### src/rtl/dmem_arbiter.sv
// dmem_arbiter: two-port arbiter in front of a single-ported data memory.
//   Port 0 is the core datapath, port 1 the loader/debug port. At most one
//   request is accepted per cycle; the response strobe follows one cycle
//   after acceptance on the accepting port (read data = registered
//   mem_rdata, writes return 0).
//   Port 1 may hold its grant with p1_lock. Per-port starvation counters
//   force the waiting port through after STARVE_MAX lost cycles, overriding
//   both the priority policy and the lock.
// Configuration macro:
//   DMEM_ARB_RR_EN  defined   -> round-robin resolution of contention
//                   undefined -> fixed priority to port 0
// Ports:
//   clk, reset (async, active-low)
//   p0_*/p1_*   request (valid, we, addr, wdata), ready, response
//   p1_lock     port 1 asks to keep its grant
//   core_stall  p0_valid & ~p0_ready
//   mem_*       combinational DMEM interface
module dmem_arbiter #(
  parameter int unsigned AW         = 32,
  parameter int unsigned DW         = 32,
  parameter int unsigned STARVE_MAX = 8
) (
  input  logic          clk,
  input  logic          reset,
  input  logic          p0_valid,
  input  logic          p0_we,
  input  logic [AW-1:0] p0_addr,
  input  logic [DW-1:0] p0_wdata,
  input  logic          p1_valid,
  input  logic          p1_we,
  input  logic [AW-1:0] p1_addr,
  input  logic [DW-1:0] p1_wdata,
  input  logic          p1_lock,
  output logic          p0_ready,
  output logic          p1_ready,
  output logic          p0_rsp_valid,
  output logic [DW-1:0] p0_rsp_rdata,
  output logic          p1_rsp_valid,
  output logic [DW-1:0] p1_rsp_rdata,
  output logic          core_stall,
  output logic [AW-1:0] mem_addr,
  output logic [DW-1:0] mem_wdata,
  output logic          mem_we,
  input  logic [DW-1:0] mem_rdata
);

  localparam int unsigned CW = $clog2(STARVE_MAX + 1);
  typedef logic [CW-1:0] cnt_t;
  localparam cnt_t CNT_MAX = cnt_t'(STARVE_MAX);

  typedef enum logic {
    UNLOCKED = 1'b0,
    LOCKED1  = 1'b1
  } lock_e;

  lock_e         lock_q, lock_d;
  cnt_t          starve0_q, starve0_d;
  cnt_t          starve1_q, starve1_d;
  logic          rsp0_valid_q, rsp0_valid_d;
  logic          rsp1_valid_q, rsp1_valid_d;
  logic [DW-1:0] rsp0_rdata_q, rsp0_rdata_d;
  logic [DW-1:0] rsp1_rdata_q, rsp1_rdata_d;
  logic [AW-1:0] mem_addr_q, mem_addr_d;
  logic [DW-1:0] mem_wdata_q, mem_wdata_d;
`ifdef DMEM_ARB_RR_EN
  logic          rr_ptr_q, rr_ptr_d;
`endif

  logic gnt0, gnt1;
  logic starved0, starved1;

  assign starved0 = (starve0_q == CNT_MAX);
  assign starved1 = (starve1_q == CNT_MAX);

  // Grant selection. Ready is forced low while reset is asserted.
  always_comb begin
    gnt0 = 1'b0;
    gnt1 = 1'b0;
    if (reset) begin
      if (p0_valid && p1_valid) begin
        if (starved0) begin
          gnt0 = 1'b1;
        end else if (starved1) begin
          gnt1 = 1'b1;
        end else if (lock_q == LOCKED1) begin
          gnt1 = 1'b1;
        end else begin
`ifdef DMEM_ARB_RR_EN
          gnt0 = ~rr_ptr_q;
          gnt1 = rr_ptr_q;
`else
          gnt0 = 1'b1;
`endif
        end
      end else if (p0_valid) begin
        gnt0 = (lock_q == UNLOCKED) || starved0;
      end else if (p1_valid) begin
        gnt1 = 1'b1;
      end
    end
  end

  assign p0_ready   = gnt0;
  assign p1_ready   = gnt1;
  assign core_stall = p0_valid & ~p0_ready;

  // Memory side: granted request passes straight through; idle cycles
  // replay the last address/data with the write enable low.
  always_comb begin
    mem_addr_d  = mem_addr_q;
    mem_wdata_d = mem_wdata_q;
    mem_we      = 1'b0;
    if (gnt0) begin
      mem_addr_d  = p0_addr;
      mem_wdata_d = p0_wdata;
      mem_we      = p0_we;
    end else if (gnt1) begin
      mem_addr_d  = p1_addr;
      mem_wdata_d = p1_wdata;
      mem_we      = p1_we;
    end
  end

  assign mem_addr  = mem_addr_d;
  assign mem_wdata = mem_wdata_d;

  // Starvation counters, responses, lock FSM and round-robin pointer.
  always_comb begin
    starve0_d    = starve0_q;
    starve1_d    = starve1_q;
    rsp0_valid_d = gnt0;
    rsp1_valid_d = gnt1;
    rsp0_rdata_d = rsp0_rdata_q;
    rsp1_rdata_d = rsp1_rdata_q;
    lock_d       = lock_q;
`ifdef DMEM_ARB_RR_EN
    rr_ptr_d     = rr_ptr_q;
`endif

    if (!p0_valid || gnt0) begin
      starve0_d = '0;
    end else if (!starved0) begin
      starve0_d = starve0_q + 1'b1;
    end
    if (!p1_valid || gnt1) begin
      starve1_d = '0;
    end else if (!starved1) begin
      starve1_d = starve1_q + 1'b1;
    end

    if (gnt0) begin
      rsp0_rdata_d = p0_we ? '0 : mem_rdata;
    end
    if (gnt1) begin
      rsp1_rdata_d = p1_we ? '0 : mem_rdata;
    end

    // Unlock is taken on the same edge where port 0's counter saturates, so
    // the starvation override never has to coexist with LOCKED1.
    unique case (lock_q)
      UNLOCKED: if (gnt1 && p1_lock && (starve0_d != CNT_MAX)) lock_d = LOCKED1;
      LOCKED1:  if (!p1_lock || (starve0_d == CNT_MAX))        lock_d = UNLOCKED;
      default:  lock_d = UNLOCKED;
    endcase

`ifdef DMEM_ARB_RR_EN
    if (p0_valid && p1_valid && (gnt0 || gnt1)) begin
      rr_ptr_d = gnt0;
    end
`endif
  end

  always_ff @(posedge clk or negedge reset) begin
    if (!reset) begin
      lock_q       <= UNLOCKED;
      starve0_q    <= '0;
      starve1_q    <= '0;
      rsp0_valid_q <= 1'b0;
      rsp1_valid_q <= 1'b0;
      rsp0_rdata_q <= '0;
      rsp1_rdata_q <= '0;
      mem_addr_q   <= '0;
      mem_wdata_q  <= '0;
`ifdef DMEM_ARB_RR_EN
      rr_ptr_q     <= 1'b0;
`endif
    end else begin
      lock_q       <= lock_d;
      starve0_q    <= starve0_d;
      starve1_q    <= starve1_d;
      rsp0_valid_q <= rsp0_valid_d;
      rsp1_valid_q <= rsp1_valid_d;
      rsp0_rdata_q <= rsp0_rdata_d;
      rsp1_rdata_q <= rsp1_rdata_d;
      mem_addr_q   <= mem_addr_d;
      mem_wdata_q  <= mem_wdata_d;
`ifdef DMEM_ARB_RR_EN
      rr_ptr_q     <= rr_ptr_d;
`endif
    end
  end

  assign p0_rsp_valid = rsp0_valid_q;
  assign p1_rsp_valid = rsp1_valid_q;
  assign p0_rsp_rdata = rsp0_rdata_q;
  assign p1_rsp_rdata = rsp1_rdata_q;

endmodule

### config.mk
export PLATFORM = ihp-sg13g2
export DESIGN_NAME = dmem_arbiter
export DESIGN_NICKNAME = d
export VERILOG_FILES = /design/src/rtl/dmem_arbiter.sv
export SDC_FILE = /design/constraint.sdc
export NUM_CORES = 1
export LEC_CHECK = 0
export ABC_AREA = 1
export BUFFER_PORTS_ARGS = -buffer_cell sg13g2_buf_2
export CAP_MARGIN = 20
export CORE_ASPECT_RATIO = 1.2
export CORE_MARGIN = 20
export CORE_UTILIZATION = 45
export DETAILED_ROUTE_END_ITERATION = 8
export HOLD_SLACK_MARGIN = 0.05
export PLACE_DENSITY = 0.79
export SLEW_MARGIN = 20
export SYNTH_ARGS = -nofsm -noshare
export SYNTH_HDL_FRONTEND = slang
export SYNTH_SLANG_ARGS = --single-unit
export TNS_END_PERCENT = 50
### constraint.sdc
create_clock -name clk -period 1.5 [get_ports clk]
set_input_delay 0.225 -clock clk [delete_from_list [all_inputs] [get_ports clk]]
set_output_delay 0.225 -clock clk [all_outputs]
set_load 0.01 [all_outputs]
Word level (Yosys, flattened, before mapping)
Index checks and enable logic that the tools add are counted.
Word-level totals
  bits of input ports: 167
  output and inout bits: 134
  register bits: 139
  word-level logic and storage cells: 57
Operators by class
  bitwise logic cells: 3
  equal/unequal tests: 5
  add/subtract/negate cells: 2
  mux-type cells: 28
  reductions and logical operators: 10
Operator list (number)
  32-bit 2-to-1 mux: 6
  1-bit 2-to-1 mux: 17
  4-bit 2-to-1 mux: 4
  4-bit == test (second input constant): 3
  4-bit by 1-bit adder with 4-bit output (second input constant): 2
  1-bit logical OR: 4
  4-bit != test (second input constant): 1
  1-bit logical AND: 3
  1-bit logical NOT: 3
  2-bit by 1-bit != test with 1-bit output (second input constant): 1
  1-bit inverter: 2
  1-bit one-hot mux with 2 select lines: 1
  1-bit bitwise AND: 1

Logic depth before layout (Yosys ltp)
Gate-level depths: netlist of the first run.
  word-level depth: 11
  mapped depth: 13

Worst setup path after synthesis of the first run
No wires, ideal clock.
  path type: flip-flop to output port
  start point: register starve0_q[0]
  end point: output port mem_addr[10]
  cell stages (with the launch flop): 12
  path slack: 0.370 ns
  arrival: 0.905 ns
  path buffers: 3
  data required time: 1.275 ns
  cells stage by stage: dfrbpq_1 > nor2_2 > a21oi_1 > nand2_2 > nand2_2 > nand2_2 > buf_8 > buf_16 > buf_8 > nand2_1 > nand3_1 > nand2_1
Between the ends
  longest elaborated chain between the ends: 6
Ends and longest elaborated chain
  start, declared: RTL line 57  | cnt_t starve0_q, starve0_d;
  start signal, assigned: RTL line 189  | starve0_q <= starve0_d;
  4-bit == test (*): RTL line 72  | assign starved0 = (starve0_q == CNT_MAX);
  1-bit 2-to-1 mux / 1-bit logical OR (equally long branches): RTL line 81, 96
  1-bit 2-to-1 mux (on tied branches): RTL line 80, 95
  1-bit 2-to-1 mux (on tied branches): RTL line 79, 80
  32-bit 2-to-1 mux / 1-bit 2-to-1 mux (equally long branches): RTL line 117, 79
  32-bit 2-to-1 mux (*): RTL line 113  | if (gnt0) begin
  end, declared: RTL line 41  | output logic [AW-1:0] mem_addr,
Mark *: on every way between the ends. The rest lies on a longest branch, timed or not.

Final worst setup path of the first run
  start point: register starve0_q[1]
  end point: output port mem_wdata[29]
Between the ends
  longest elaborated chain between the ends: 6
Ends and longest elaborated chain
  4-bit == test (*): RTL line 72
  1-bit 2-to-1 mux / 1-bit logical OR (equally long branches): RTL line 81, 96
  1-bit 2-to-1 mux (on tied branches): RTL line 80, 95
  1-bit 2-to-1 mux (on tied branches): RTL line 79, 80
  32-bit 2-to-1 mux / 1-bit 2-to-1 mux (equally long branches): RTL line 117, 79
  32-bit 2-to-1 mux (*): RTL line 113
  end, declared: RTL line 42  | output logic [DW-1:0] mem_wdata,
Marks and branches as above.

==> results of run 1 <==
[flip-flops by register name (all words and copies together), names as in the netlist]
signal        cells
mem_addr_q       32
mem_wdata_q      32
p0_rsp_rdata     32
p1_rsp_rdata     32
starve0_q         4
starve1_q         4
lock_q            1
p0_rsp_valid      1
p1_rsp_valid      1
[worst reg2reg max path, delay by kind of cell (launching register included)]
| family | cells | stage delay, ps |
|---|---|---|
| flip-flops | 1 | 190 |
| AND/OR/NAND/NOR | 9 | 640 |
| buffers and inverters | 10 | 790 |
[power groups by stage]
stage	logic, mW	registers, mW	clock network, mW
finish	2.37	5.87	4.60
global route	2.56	5.91	4.80
detailed placement	1.72	5.88	0
CTS	2.11	5.86	4.58
floorplan	0.728	5.91	0
global placement	1.68	5.87	0
[per-stage QoR]
step	setup TNS (ps)	worst slack (ps)	area [um2]	cells
final	-13740	-272	20600	1491
after global routing	-22750	-413	20600	1491
after CTS	-14460	-229	20000	1485
after detailed placement	-86.3	-34.7	16100	1262
after global placement	0	72.6	16100	1261
after floorplan	0	370	12700	889
[placed cells by master (no fill, tap or decap), drive strengths merged]
cell type    Yosys  final
buf             56    577
nand2          272    272
inv            171    182
dfrbpq         139    139
nand3          129    129
dlygate4sd3      0     70
a21oi           68     68
o21ai           33     33
nor2            11     11
nand2b           3      3
xnor2            3      3
nor3             3      3
and3             1      1
[what timing repair did]
action,4_1_cts,5_1_grt
endpoints found under the hold margin,97,3
endpoints found under the setup margin,68,79
resized for setup,92,66
setup buffers,97,46
pin swaps,16,27
hold buffers,68,2
[kinds of logic (layout without fill, tap and decap cells)]
| kind of cell | count (synthesis) | in the layout | share of synthesized area [%] |
|---|---|---|---|
| buffers and inverters | 227 | 829 | 12.7 |
| XOR/XNOR | 3 | 3 | 0.342 |
| AND/OR/NAND/NOR | 419 | 419 | 26.2 |
| flip-flops | 139 | 139 | 53.5 |
| AO/OA/AOI/OAI | 101 | 101 | 7.20 |
[final timing paths]
check,end,start,slack [ps],cells past startpoint
setup reg to reg,mem_addr_q[20]$_DFF_PN0_,starve1_q[0]$_DFFE_PN0P_,-240,19
hold reg to reg,starve1_q[0]$_DFFE_PN0P_,starve1_q[0]$_DFFE_PN0P_,270,1
max in group asynchronous,p0_rsp_rdata[3]$_DFFE_PN0P_,reset,560,6
hold / removal,mem_addr_q[14]$_DFF_PN0_,p0_addr[14],60,3
setup / recovery,mem_wdata[29],starve0_q[1]$_DFF_PN0_,-270,11
min in group asynchronous,mem_addr_q[26]$_DFF_PN0_,reset,180,2
[final cells by class]
| class | instances | area, um2 | area share [%] |
|---|---|---|---|
| clock buffer | 49 | 1500 | 7.32 |
| clock inverter | 11 | 59.9 | 0.291 |
| inverter | 171 | 940 | 4.57 |
| multi-input combinational | 523 | 4500 | 21.9 |
| sequential | 139 | 6820 | 33.2 |
| timing repair buffer | 598 | 6740 | 32.8 |
[layer usage]
| layer | global-route usage (%) | part of all wire [%] | vias up |
|---|---|---|---|
| Metal3 | 16.3 | 37 | 502 |
| Metal2 | 33.7 | 53 | 4019 |
| Metal5 | 0 | 0.056 | - |
| Metal4 | 2.03 | 10 | 6 |
| Metal1 | - | - | 4049 |
==> impl_metrics.py, run 1 <==
metrics = {
    "clocking": {
        "clk_latency_ps": 370,
        "cts_buffer_depth": 3,
        "cts_tree": "built",
        "numCtsBuffers": 49,
        "root_buffer": "buf_8",
        "clkTransAtPathRegs_ps": 30,
        "numClockSinks": 139,
        "ctsHtreeMaxLevel": 5,
    },
    "yosys": {
        "yosysMostFrequentCell": "nand2_1",
        "netlist.area_leader.share_pct": 53.5,
        "ys.warnings.count": 1,
        "yosys-top-cells-area": "dfrbpq_1, nand2_1, nand3_1",
        "netlist.top_cell.by_area": "dfrbpq_1",
        "synth_area_um2": 12700,
        "ys_ff_latch": 139,
        "synth_cell_types": 19,
        "netlist_instances": 889,
        "synth_flop_cell": "dfrbpq_1",
        "synth_fp_nets": 1056,
        "ys_top_cells_by_count": "nand2_1, inv_1, dfrbpq_1",
        "syn_avg_cell_area_um2": 14.3,
        "ys_seq_area_share_pct": 53.5,
    },
    "status": {
        "violations": "fanout limit, setup timing",
        "status": "finished with violations",
    },
    "finish": {
        "syn_to_final_growth_pct": 61.6,
        "nets": 1649,
        "n_fill_cell": 1082,
        "num_antenna_cells": 0,
        "drive_gt1_share_pct": 34.3,
        "final_util_pct": 74.0,
    },
    "routing": {
        "wl_metal3_um": 15900,
        "drt_pass1_iterations": 5,
        "wl_metal4_um": 4410,
        "drt_iter0_drc": 687,
        "metal2_length_um": 22500,
        "ant_nets": 0,
        "drc": 0,
        "finalWirelength_um": 42800,
        "wl_per_cell_um": 28.7,
        "routed_via_density": 5.75,
        "vias": 8576,
    },
    "worst_setup_path": {
        "crit_chain": "nor2_2 > nand2_2 > a21oi_2 > nand2_2 > inv_4 > buf_2 > buf_1 > buf_1 > nand2_1 > nand2_1 > buf_2",
        "cp.arrival_ps": 1550,
        "worstSetupStartpointType": "flop",
        "cpPeakStageDelay_ps": 210,
        "worstSetupEndpointType": "output port",
        "crit_family": "buffers and inverters",
        "path_class": "reg2out",
        "cp_slowest_cell": "dfrbpq_2",
        "worstPathMaxFanout": 4,
        "crit_required_ps": 1270,
        "crit_buf_inv": 5,
    },
    "floorplanning": {
        "die_area_um2": 43400,
        "initial_core_util_pct": 45.8,
        "die_w_um": 193,
        "row_count": 48,
        "core_area_um2": 27800,
        "die_y_um": 224,
        "io_pins": 301,
        "taps": 0,
    },
    "power": {
        "internal-power_mw": 10.1,
        "power.clock.fraction_pct": 35.8,
        "total_power_mw": 12.8,
        "cellLeakagePower_nw": 685,
        "pwr-share-seq_pct": 45.7,
        "powerDensity_nw_per_um2": 625,
        "combPwrFrac_pct": 18.5,
        "ir_drop_mv": 22.5,
        "p_switching_mw": 2.78,
        "switching_share_pct": 21.7,
    },
    "worst_hold_path": {
        "holdCritPathClass": "in2reg",
    },
    "global_route": {
        "gr-total-overflow": 0,
        "grt_max_degree": 17,
        "grt.total_usage_pct": 12.5,
        "grt_first_pass_wirelength_um": 61400,
        "grt_pass1_vias": 8241,
        "antenna_found_initial": 0,
    },
    "timing": {
        "drv_fanout": 1,
        "clock-skew-final_ps": 5.86,
        "rsz0062_at_grt": "yes",
        "tightest_slew_ps": 261,
        "finalCriticalPeriod_ps": 1770,
        "worst_slack_ps": -272,
        "timing.final.hold_violations": 0,
        "clock.fmax_ghz": 0.564,
        "slew_headroom_pct": 89.6,
        "setup_viol": 72,
        "worst_hold_slack_ps": 62.3,
        "slew_violations": 0,
        "fin_crit_sh_pct": 118,
    },
    "run": {
        "drv_cap": 0,
    },
    "place": {
        "io_buffers": 300,
        "hpwl_um": 27500,
        "gp_congestion": 0.613,
    },
}
(Power assumes the default switching activity.)
==> inputs of run 2 (changes only) <==
SETUP_SLACK_MARGIN = 0.05   (was default)
==> impl_metrics.py, run 2 (synthesized netlist as in run 1, its figures left out) <==
metrics = {
    "timing": {
        "slew_violations": 0,
        "tightest_slew_ps": 257,
        "slew_headroom_pct": 89.7,
        "setup_viol": 70,
        "fin_crit_sh_pct": 121,
        "drv_fanout": 1,
        "clock-skew-final_ps": 6.53,
        "worst_slack_ps": -320,
        "timing.final.hold_violations": 0,
        "finalCriticalPeriod_ps": 1820,
        "rsz0062_at_grt": "yes",
        "clock.fmax_ghz": 0.549,
    },
    "routing": {
        "drt_iter0_drc": 557,
        "finalWirelength_um": 42100,
        "ant_nets": 0,
        "drc": 0,
        "highest-signal-layer": "Metal5",
        "wl_metal3_um": 15500,
        "drt_pass1_iterations": 5,
        "routed_via_density": 5.76,
        "metal2_length_um": 22400,
        "wl_per_cell_um": 28.6,
        "wl_metal4_um": 4170,
        "vias": 8476,
    },
    "worst_setup_path": {
        "crit_chain": "nor2_2 > nand2_2 > nand2_2 > nand2_2 > nand2_2 > nand2_2 > buf_8 > buf_16 > buf_16 > nand2_2 > nand3_1 > nand2_2 > buf_8",
        "cpPeakStageDelay_ps": 190,
        "path_class": "reg2out",
        "crit_required_ps": 1270,
        "worstSetupStartpointType": "flop",
        "worstSetupEndpointType": "output port",
        "cp.arrival_ps": 1600,
        "crit_top_cell": "nand2_2",
        "worstPathMaxFanout": 6,
        "cp_slowest_cell": "dfrbpq_2",
    },
    "place": {
        "post-place-cells": 1262,
        "hpwl_um": 27500,
        "dpl_worst_slack_ps": -34.7,
        "gp_congestion": 0.613,
        "io_buffers": 300,
        "placed_cell_area_um2": 16100,
    },
    "global_route": {
        "grt_pass1_vias": 8156,
        "grt_first_pass_wirelength_um": 60500,
        "antenna_found_initial": 0,
        "grt.total_usage_pct": 12.4,
        "gr-total-overflow": 0,
        "grt_max_degree": 17,
    },
    "status": {
        "violations": "fanout limit, setup timing",
        "status": "finished with violations",
    },
    "finish": {
        "fin_area_um2": 20500,
        "num_antenna_cells": 0,
        "nets": 1630,
        "drive_gt1_share_pct": 34.6,
        "syn_to_final_growth_pct": 60.7,
        "finalNonFillerCells": 1472,
        "n_fill_cell": 1097,
        "mostFrequentLayoutCell": "buf_2",
        "final_cell_mix": "buf_2, nand2_1, inv_1, dfrbpq_1",
    },
    "power": {
        "powerDensity_nw_per_um2": 627,
        "ir_drop_mv": 52.1,
        "cellLeakagePower_nw": 688,
    },
    "clocking": {
        "numCtsBuffers": 49,
        "cts_buffer_depth": 3,
        "numClockSinks": 139,
        "root_buffer": "buf_8",
        "ctsHtreeMaxLevel": 5,
        "clkTransAtPathRegs_ps": 20,
        "clk_latency_ps": 370,
        "cts_tree": "built",
    },
    "floorplanning": {
        "die_area_um2": 43400,
        "core_area_um2": 27800,
        "die_w_um": 193,
        "taps": 0,
        "row_count": 48,
        "die_y_um": 224,
        "initial_core_util_pct": 45.8,
        "io_pins": 301,
    },
    "run": {
        "drv_cap": 0,
    },
    "worst_hold_path": {
        "holdCritPathClass": "in2reg",
    },
}
-- run 2: changes by cell type in the layout (fill, tap and decap cells not counted), sizes merged --
cell and change:
dlygate4sd3 -2, buf -17
-- run 2: path summary, 6_finish.rpt --
path                                          start                          end  slack [ps]  depth (start not counted)
max                        starve1_q[1]$_DFFE_PN0P_                  mem_addr[5]        -320                         13
min                                     p0_addr[19]     mem_addr_q[19]$_DFF_PN0_          70                          3
max reg2reg                starve1_q[1]$_DFFE_PN0P_     mem_addr_q[24]$_DFF_PN0_        -250                         18
min reg2reg                starve1_q[0]$_DFFE_PN0P_     starve1_q[0]$_DFFE_PN0P_         280                          1
max in group asynchronous                     reset  p0_rsp_rdata[3]$_DFFE_PN0P_         580                          6
min in group asynchronous                     reset     mem_addr_q[26]$_DFF_PN0_         170                          2
-- run 2: area by class of cell --
class,count,area (um2),share of cell area [%]
Clock buffer,49,1500,7.36
Multi-Input combinational cell,523,4510,22.0
Inverter,171,940,4.60
Sequential cell,139,6820,33.3
Timing Repair Buffer,579,6620,32.4
Clock inverter,11,59.9,0.293
-- run 2: what timing repair did --
action | 4_1_cts | 5_1_grt
endpoints found under the hold margin | 95 | 3
hold buffers | 66 | 2
pin swaps | 14 | 27
resized for setup | 90 | 69
setup buffers | 105 | 34
endpoints found under the setup margin | 68 | 88
cloned | 0 | 0
-- run 2: layer usage --
metal,up-vias,GRT usage [%]
Metal1,4012,-
Metal2,3955,33.0
Metal3,501,16.2
Metal4,8,2.27
Metal5,-,0
-- run 2: worst max-delay path: cells and delay by family, from the launching register on --
family / cells / cell delay [ps]
and+or+nand+nor: 9 / 670
DFF: 1 / 190
buffers and inverters: 4 / 360
-- run 2: report_power, final --
group / internal [mW] / switching [mW]
combinational: 1.16 / 1.19
sequential: 5.71 / 0.161
clock: 3.18 / 1.42
-- run 2: stage by stage --
stage	util (%)	power (mW)	TNS, ps	hold slack, ps
after floorplan	-	6.64	0	261
after global placement	57.9	7.55	0	275
after detailed placement	58.0	7.60	-86.3	279
after CTS	72.4	12.6	-14630	50.2
after global routing	73.6	13.3	-26150	26.3
final	73.6	12.8	-15400	66.7
==> inputs of run 3 (changes only) <==
ABC_AREA = default   (was 1)
PLACE_DENSITY = 0.78   (was 0.79)
==> impl_metrics.py, run 3 <==
metrics = {
    "routing": {
        "routed_via_density": 6.27,
        "finalWirelength_um": 42000,
        "drt_iter0_drc": 721,
        "wl_per_cell_um": 32.8,
        "ant_nets": 0,
        "vias": 8044,
        "drc": 0,
        "drt_pass1_iterations": 7,
    },
    "clocking": {
        "cts_tree": "built",
        "numClockSinks": 139,
        "cts_buffer_depth": 3,
        "root_buffer": "buf_8",
        "ctsHtreeMaxLevel": 5,
        "numCtsBuffers": 49,
        "clkTransAtPathRegs_ps": 30,
        "clk_latency_ps": 370,
    },
    "yosys": {
        "ys_top_cells_by_count": "dfrbpq_1, a22oi_1, inv_1",
        "synth_xor_area_share_pct": 0.681,
        "yosys-top-cells-area": "dfrbpq_1, a22oi_1, mux2_1",
        "synth_fp_nets": 871,
        "synth_compound_area_share_pct": 16.1,
        "netlist.top_cell.by_area": "dfrbpq_1",
        "netlist.area_leader.share_pct": 53.2,
        "synth_area_um2": 12800,
        "ys_ff_latch": 139,
        "syn_avg_cell_area_um2": 18.2,
        "synth_cell_types": 29,
        "synth-simple-area-share_pct": 10.9,
        "netlist_instances": 704,
        "ys_seq_area_share_pct": 53.2,
        "ys.warnings.count": 1,
        "yosysMostFrequentCell": "dfrbpq_1",
        "synth_flop_cell": "dfrbpq_1",
        "synth_mux_area_share_pct": 9.07,
        "synth_comb_area_leader": "compound AO/OA/AOI/OAI gates",
    },
    "worst_setup_path": {
        "cpPeakStageDelay_ps": 190,
        "cp_slowest_cell": "or3_1",
        "crit_required_ps": 1270,
        "worstSetupEndpointType": "output port",
        "cp.arrival_ps": 1740,
        "rr_startpoint": "starve1_q[2]$_DFFE_PN0P_",
        "reg2reg_to": "mem_wdata_q[10]$_DFF_PN0_",
        "crit_buf_inv": 6,
        "crit_family": "buffers and inverters",
        "crit_start": "starve0_q[2]$_DFF_PN0_",
        "path_depth": 11,
        "worstPathMaxFanout": 5,
        "reg2reg_depth": 18,
        "worstSetupStartpointType": "flop",
        "r2r_slack_ps": -440,
        "crit_chain": "nand2b_1 > or3_1 > buf_1 > a21o_1 > buf_8 > buf_16 > buf_16 > buf_1 > a22oi_1 > a22oi_1 > buf_2",
        "path_class": "reg2out",
    },
    "timing": {
        "drv_fanout": 1,
        "slew_headroom_pct": 89.6,
        "tightest_slew_ps": 261,
        "finalSetupTns_ps": -27640,
        "timing.final.hold_violations": 0,
        "clock-skew-final_ps": 5.35,
        "fin_crit_sh_pct": 131,
        "clock.fmax_ghz": 0.510,
        "worst_slack_ps": -460,
        "rsz0062_at_grt": "yes",
        "slew_violations": 0,
        "setup_viol": 73,
        "finalCriticalPeriod_ps": 1960,
    },
    "floorplanning": {
        "initial_core_util_pct": 45.9,
        "core_area_um2": 27900,
        "die_w_um": 194,
        "taps": 0,
        "die_y_um": 225,
        "die_area_um2": 43600,
        "io_pins": 301,
        "row_count": 48,
    },
    "global_route": {
        "grt_first_pass_wirelength_um": 56200,
        "grt_pass1_vias": 7506,
        "antenna_found_initial": 0,
        "grt_max_degree": 17,
        "gr-total-overflow": 0,
        "grt.total_usage_pct": 11.5,
    },
    "place": {
        "hpwl_um": 26900,
        "dpl_worst_slack_ps": 2.08,
        "placed_cell_area_um2": 16100,
        "gp_congestion": 0.640,
        "io_buffers": 300,
    },
    "worst_hold_path": {
        "holdCritPathClass": "in2reg",
        "holdPathStages": 3,
        "worstHoldStart": "p0_addr[16]",
        "hold_end": "mem_addr_q[16]$_DFF_PN0_",
    },
    "finish": {
        "fin_area_um2": 20000,
        "mostFrequentLayoutCell": "buf_2",
        "num_antenna_cells": 0,
        "syn_to_final_growth_pct": 55.9,
        "n_fill_cell": 1066,
        "final_cell_mix": "buf_2, buf_1, dfrbpq_1, a22oi_1, inv_1",
        "drive_gt1_share_pct": 34.2,
        "nets": 1440,
        "final_util_pct": 71.6,
    },
    "status": {
        "status": "finished with violations",
        "violations": "fanout limit, setup timing",
    },
    "power": {
        "powerDensity_nw_per_um2": 636,
        "total_power_mw": 12.7,
        "cellLeakagePower_nw": 730,
        "ir_drop_mv": 7.75,
    },
    "run": {
        "drv_cap": 0,
    },
}
-- run 3: cell count changes in the layout (fill, tap and decap cells not counted), sizes merged, moves of 29 or more --
| cell | change |
|---|---|
| mux2 | +64 |
| o21ai | +34 |
| a22oi | +128 |
| inv | -102 |
| and2 | +67 |
| nor2b | +64 |
| buf | +29 |
| nand3 | -127 |
| a21oi | -66 |
| nand2 | -266 |
-- run 3: cells by family (layout without fill, tap and decap cells) --
kind of cell              count (synthesis)  in the layout
muxes                                    64             64
buffers and inverters                   140            718
and+or+nand+nor                         155            155
DFF                                     139            139
AOI/OAI and AO/OA                       200            200
xor gates and xnor gates                  6              6
-- run 3: power by group --
part	switching [mW]	total [mW]	internal (mW)
combinational	1.07	2.23	1.16
clock	1.41	4.59	3.18
sequential	0.161	5.88	5.72
-- run 3: through the flow --
stage | std cells | hold slack [ps]
after floorplan | 704 | 288
after detailed placement | 1071 | 301
after global placement | 1071 | 296
final | 1282 | 61.0
after CTS | 1227 | 50.3
after global routing | 1282 | 46.8
-- run 3: worst max-delay path by stage --
| stage | endpoint | slack, ps |
|---|---|---|
| global route | mem_wdata[14] | -580 |
| floorplan | mem_we | 220 |
| finish | mem_wdata[14] | -460 |
| CTS | mem_addr[6] | -330 |
| detailed placement | mem_addr[6] | 2 |
| global placement | mem_wdata[26] | 40 |
-- run 3: what timing repair did --
| item | 4_1_cts | 5_1_grt |
|---|---|---|
| hold buffers | 49 | 0 |
| pin swaps | 47 | 56 |
| hold endpoints to repair | 49 | 0 |
| setup buffers | 47 | 67 |
| gates resized for setup | 48 | 43 |
| setup endpoints to repair | 72 | 129 |
-- run 3: metal layers --
metal,global-route usage [%],wire (um),part of all wire [%],up-vias
Metal1,-,-,-,3696
Metal2,28.3,20100,48,3724
Metal3,18.0,17700,42,614
Metal5,0,52,0.12,-
Metal4,0.510,4210,10,10
-- run 3: layout make-up --
class	count	area [um2]	share of cell area, %
Sequential cell	139	6810	34.1
Timing Repair Buffer	589	6470	32.4
Multi-Input combinational cell	425	4730	23.7
Clock buffer	49	1500	7.53
Inverter	69	388	1.94
Clock inverter	11	59.9	0.300
-- run 3: worst register-to-register path, delay by kind of cell (launching register included) --
kind | cells | stage delay, ps
AO/OA/AOI/OAI | 2 | 230
buffers and inverters | 13 | 1080
flip-flops | 1 | 180
AND/OR/NAND/NOR | 3 | 340
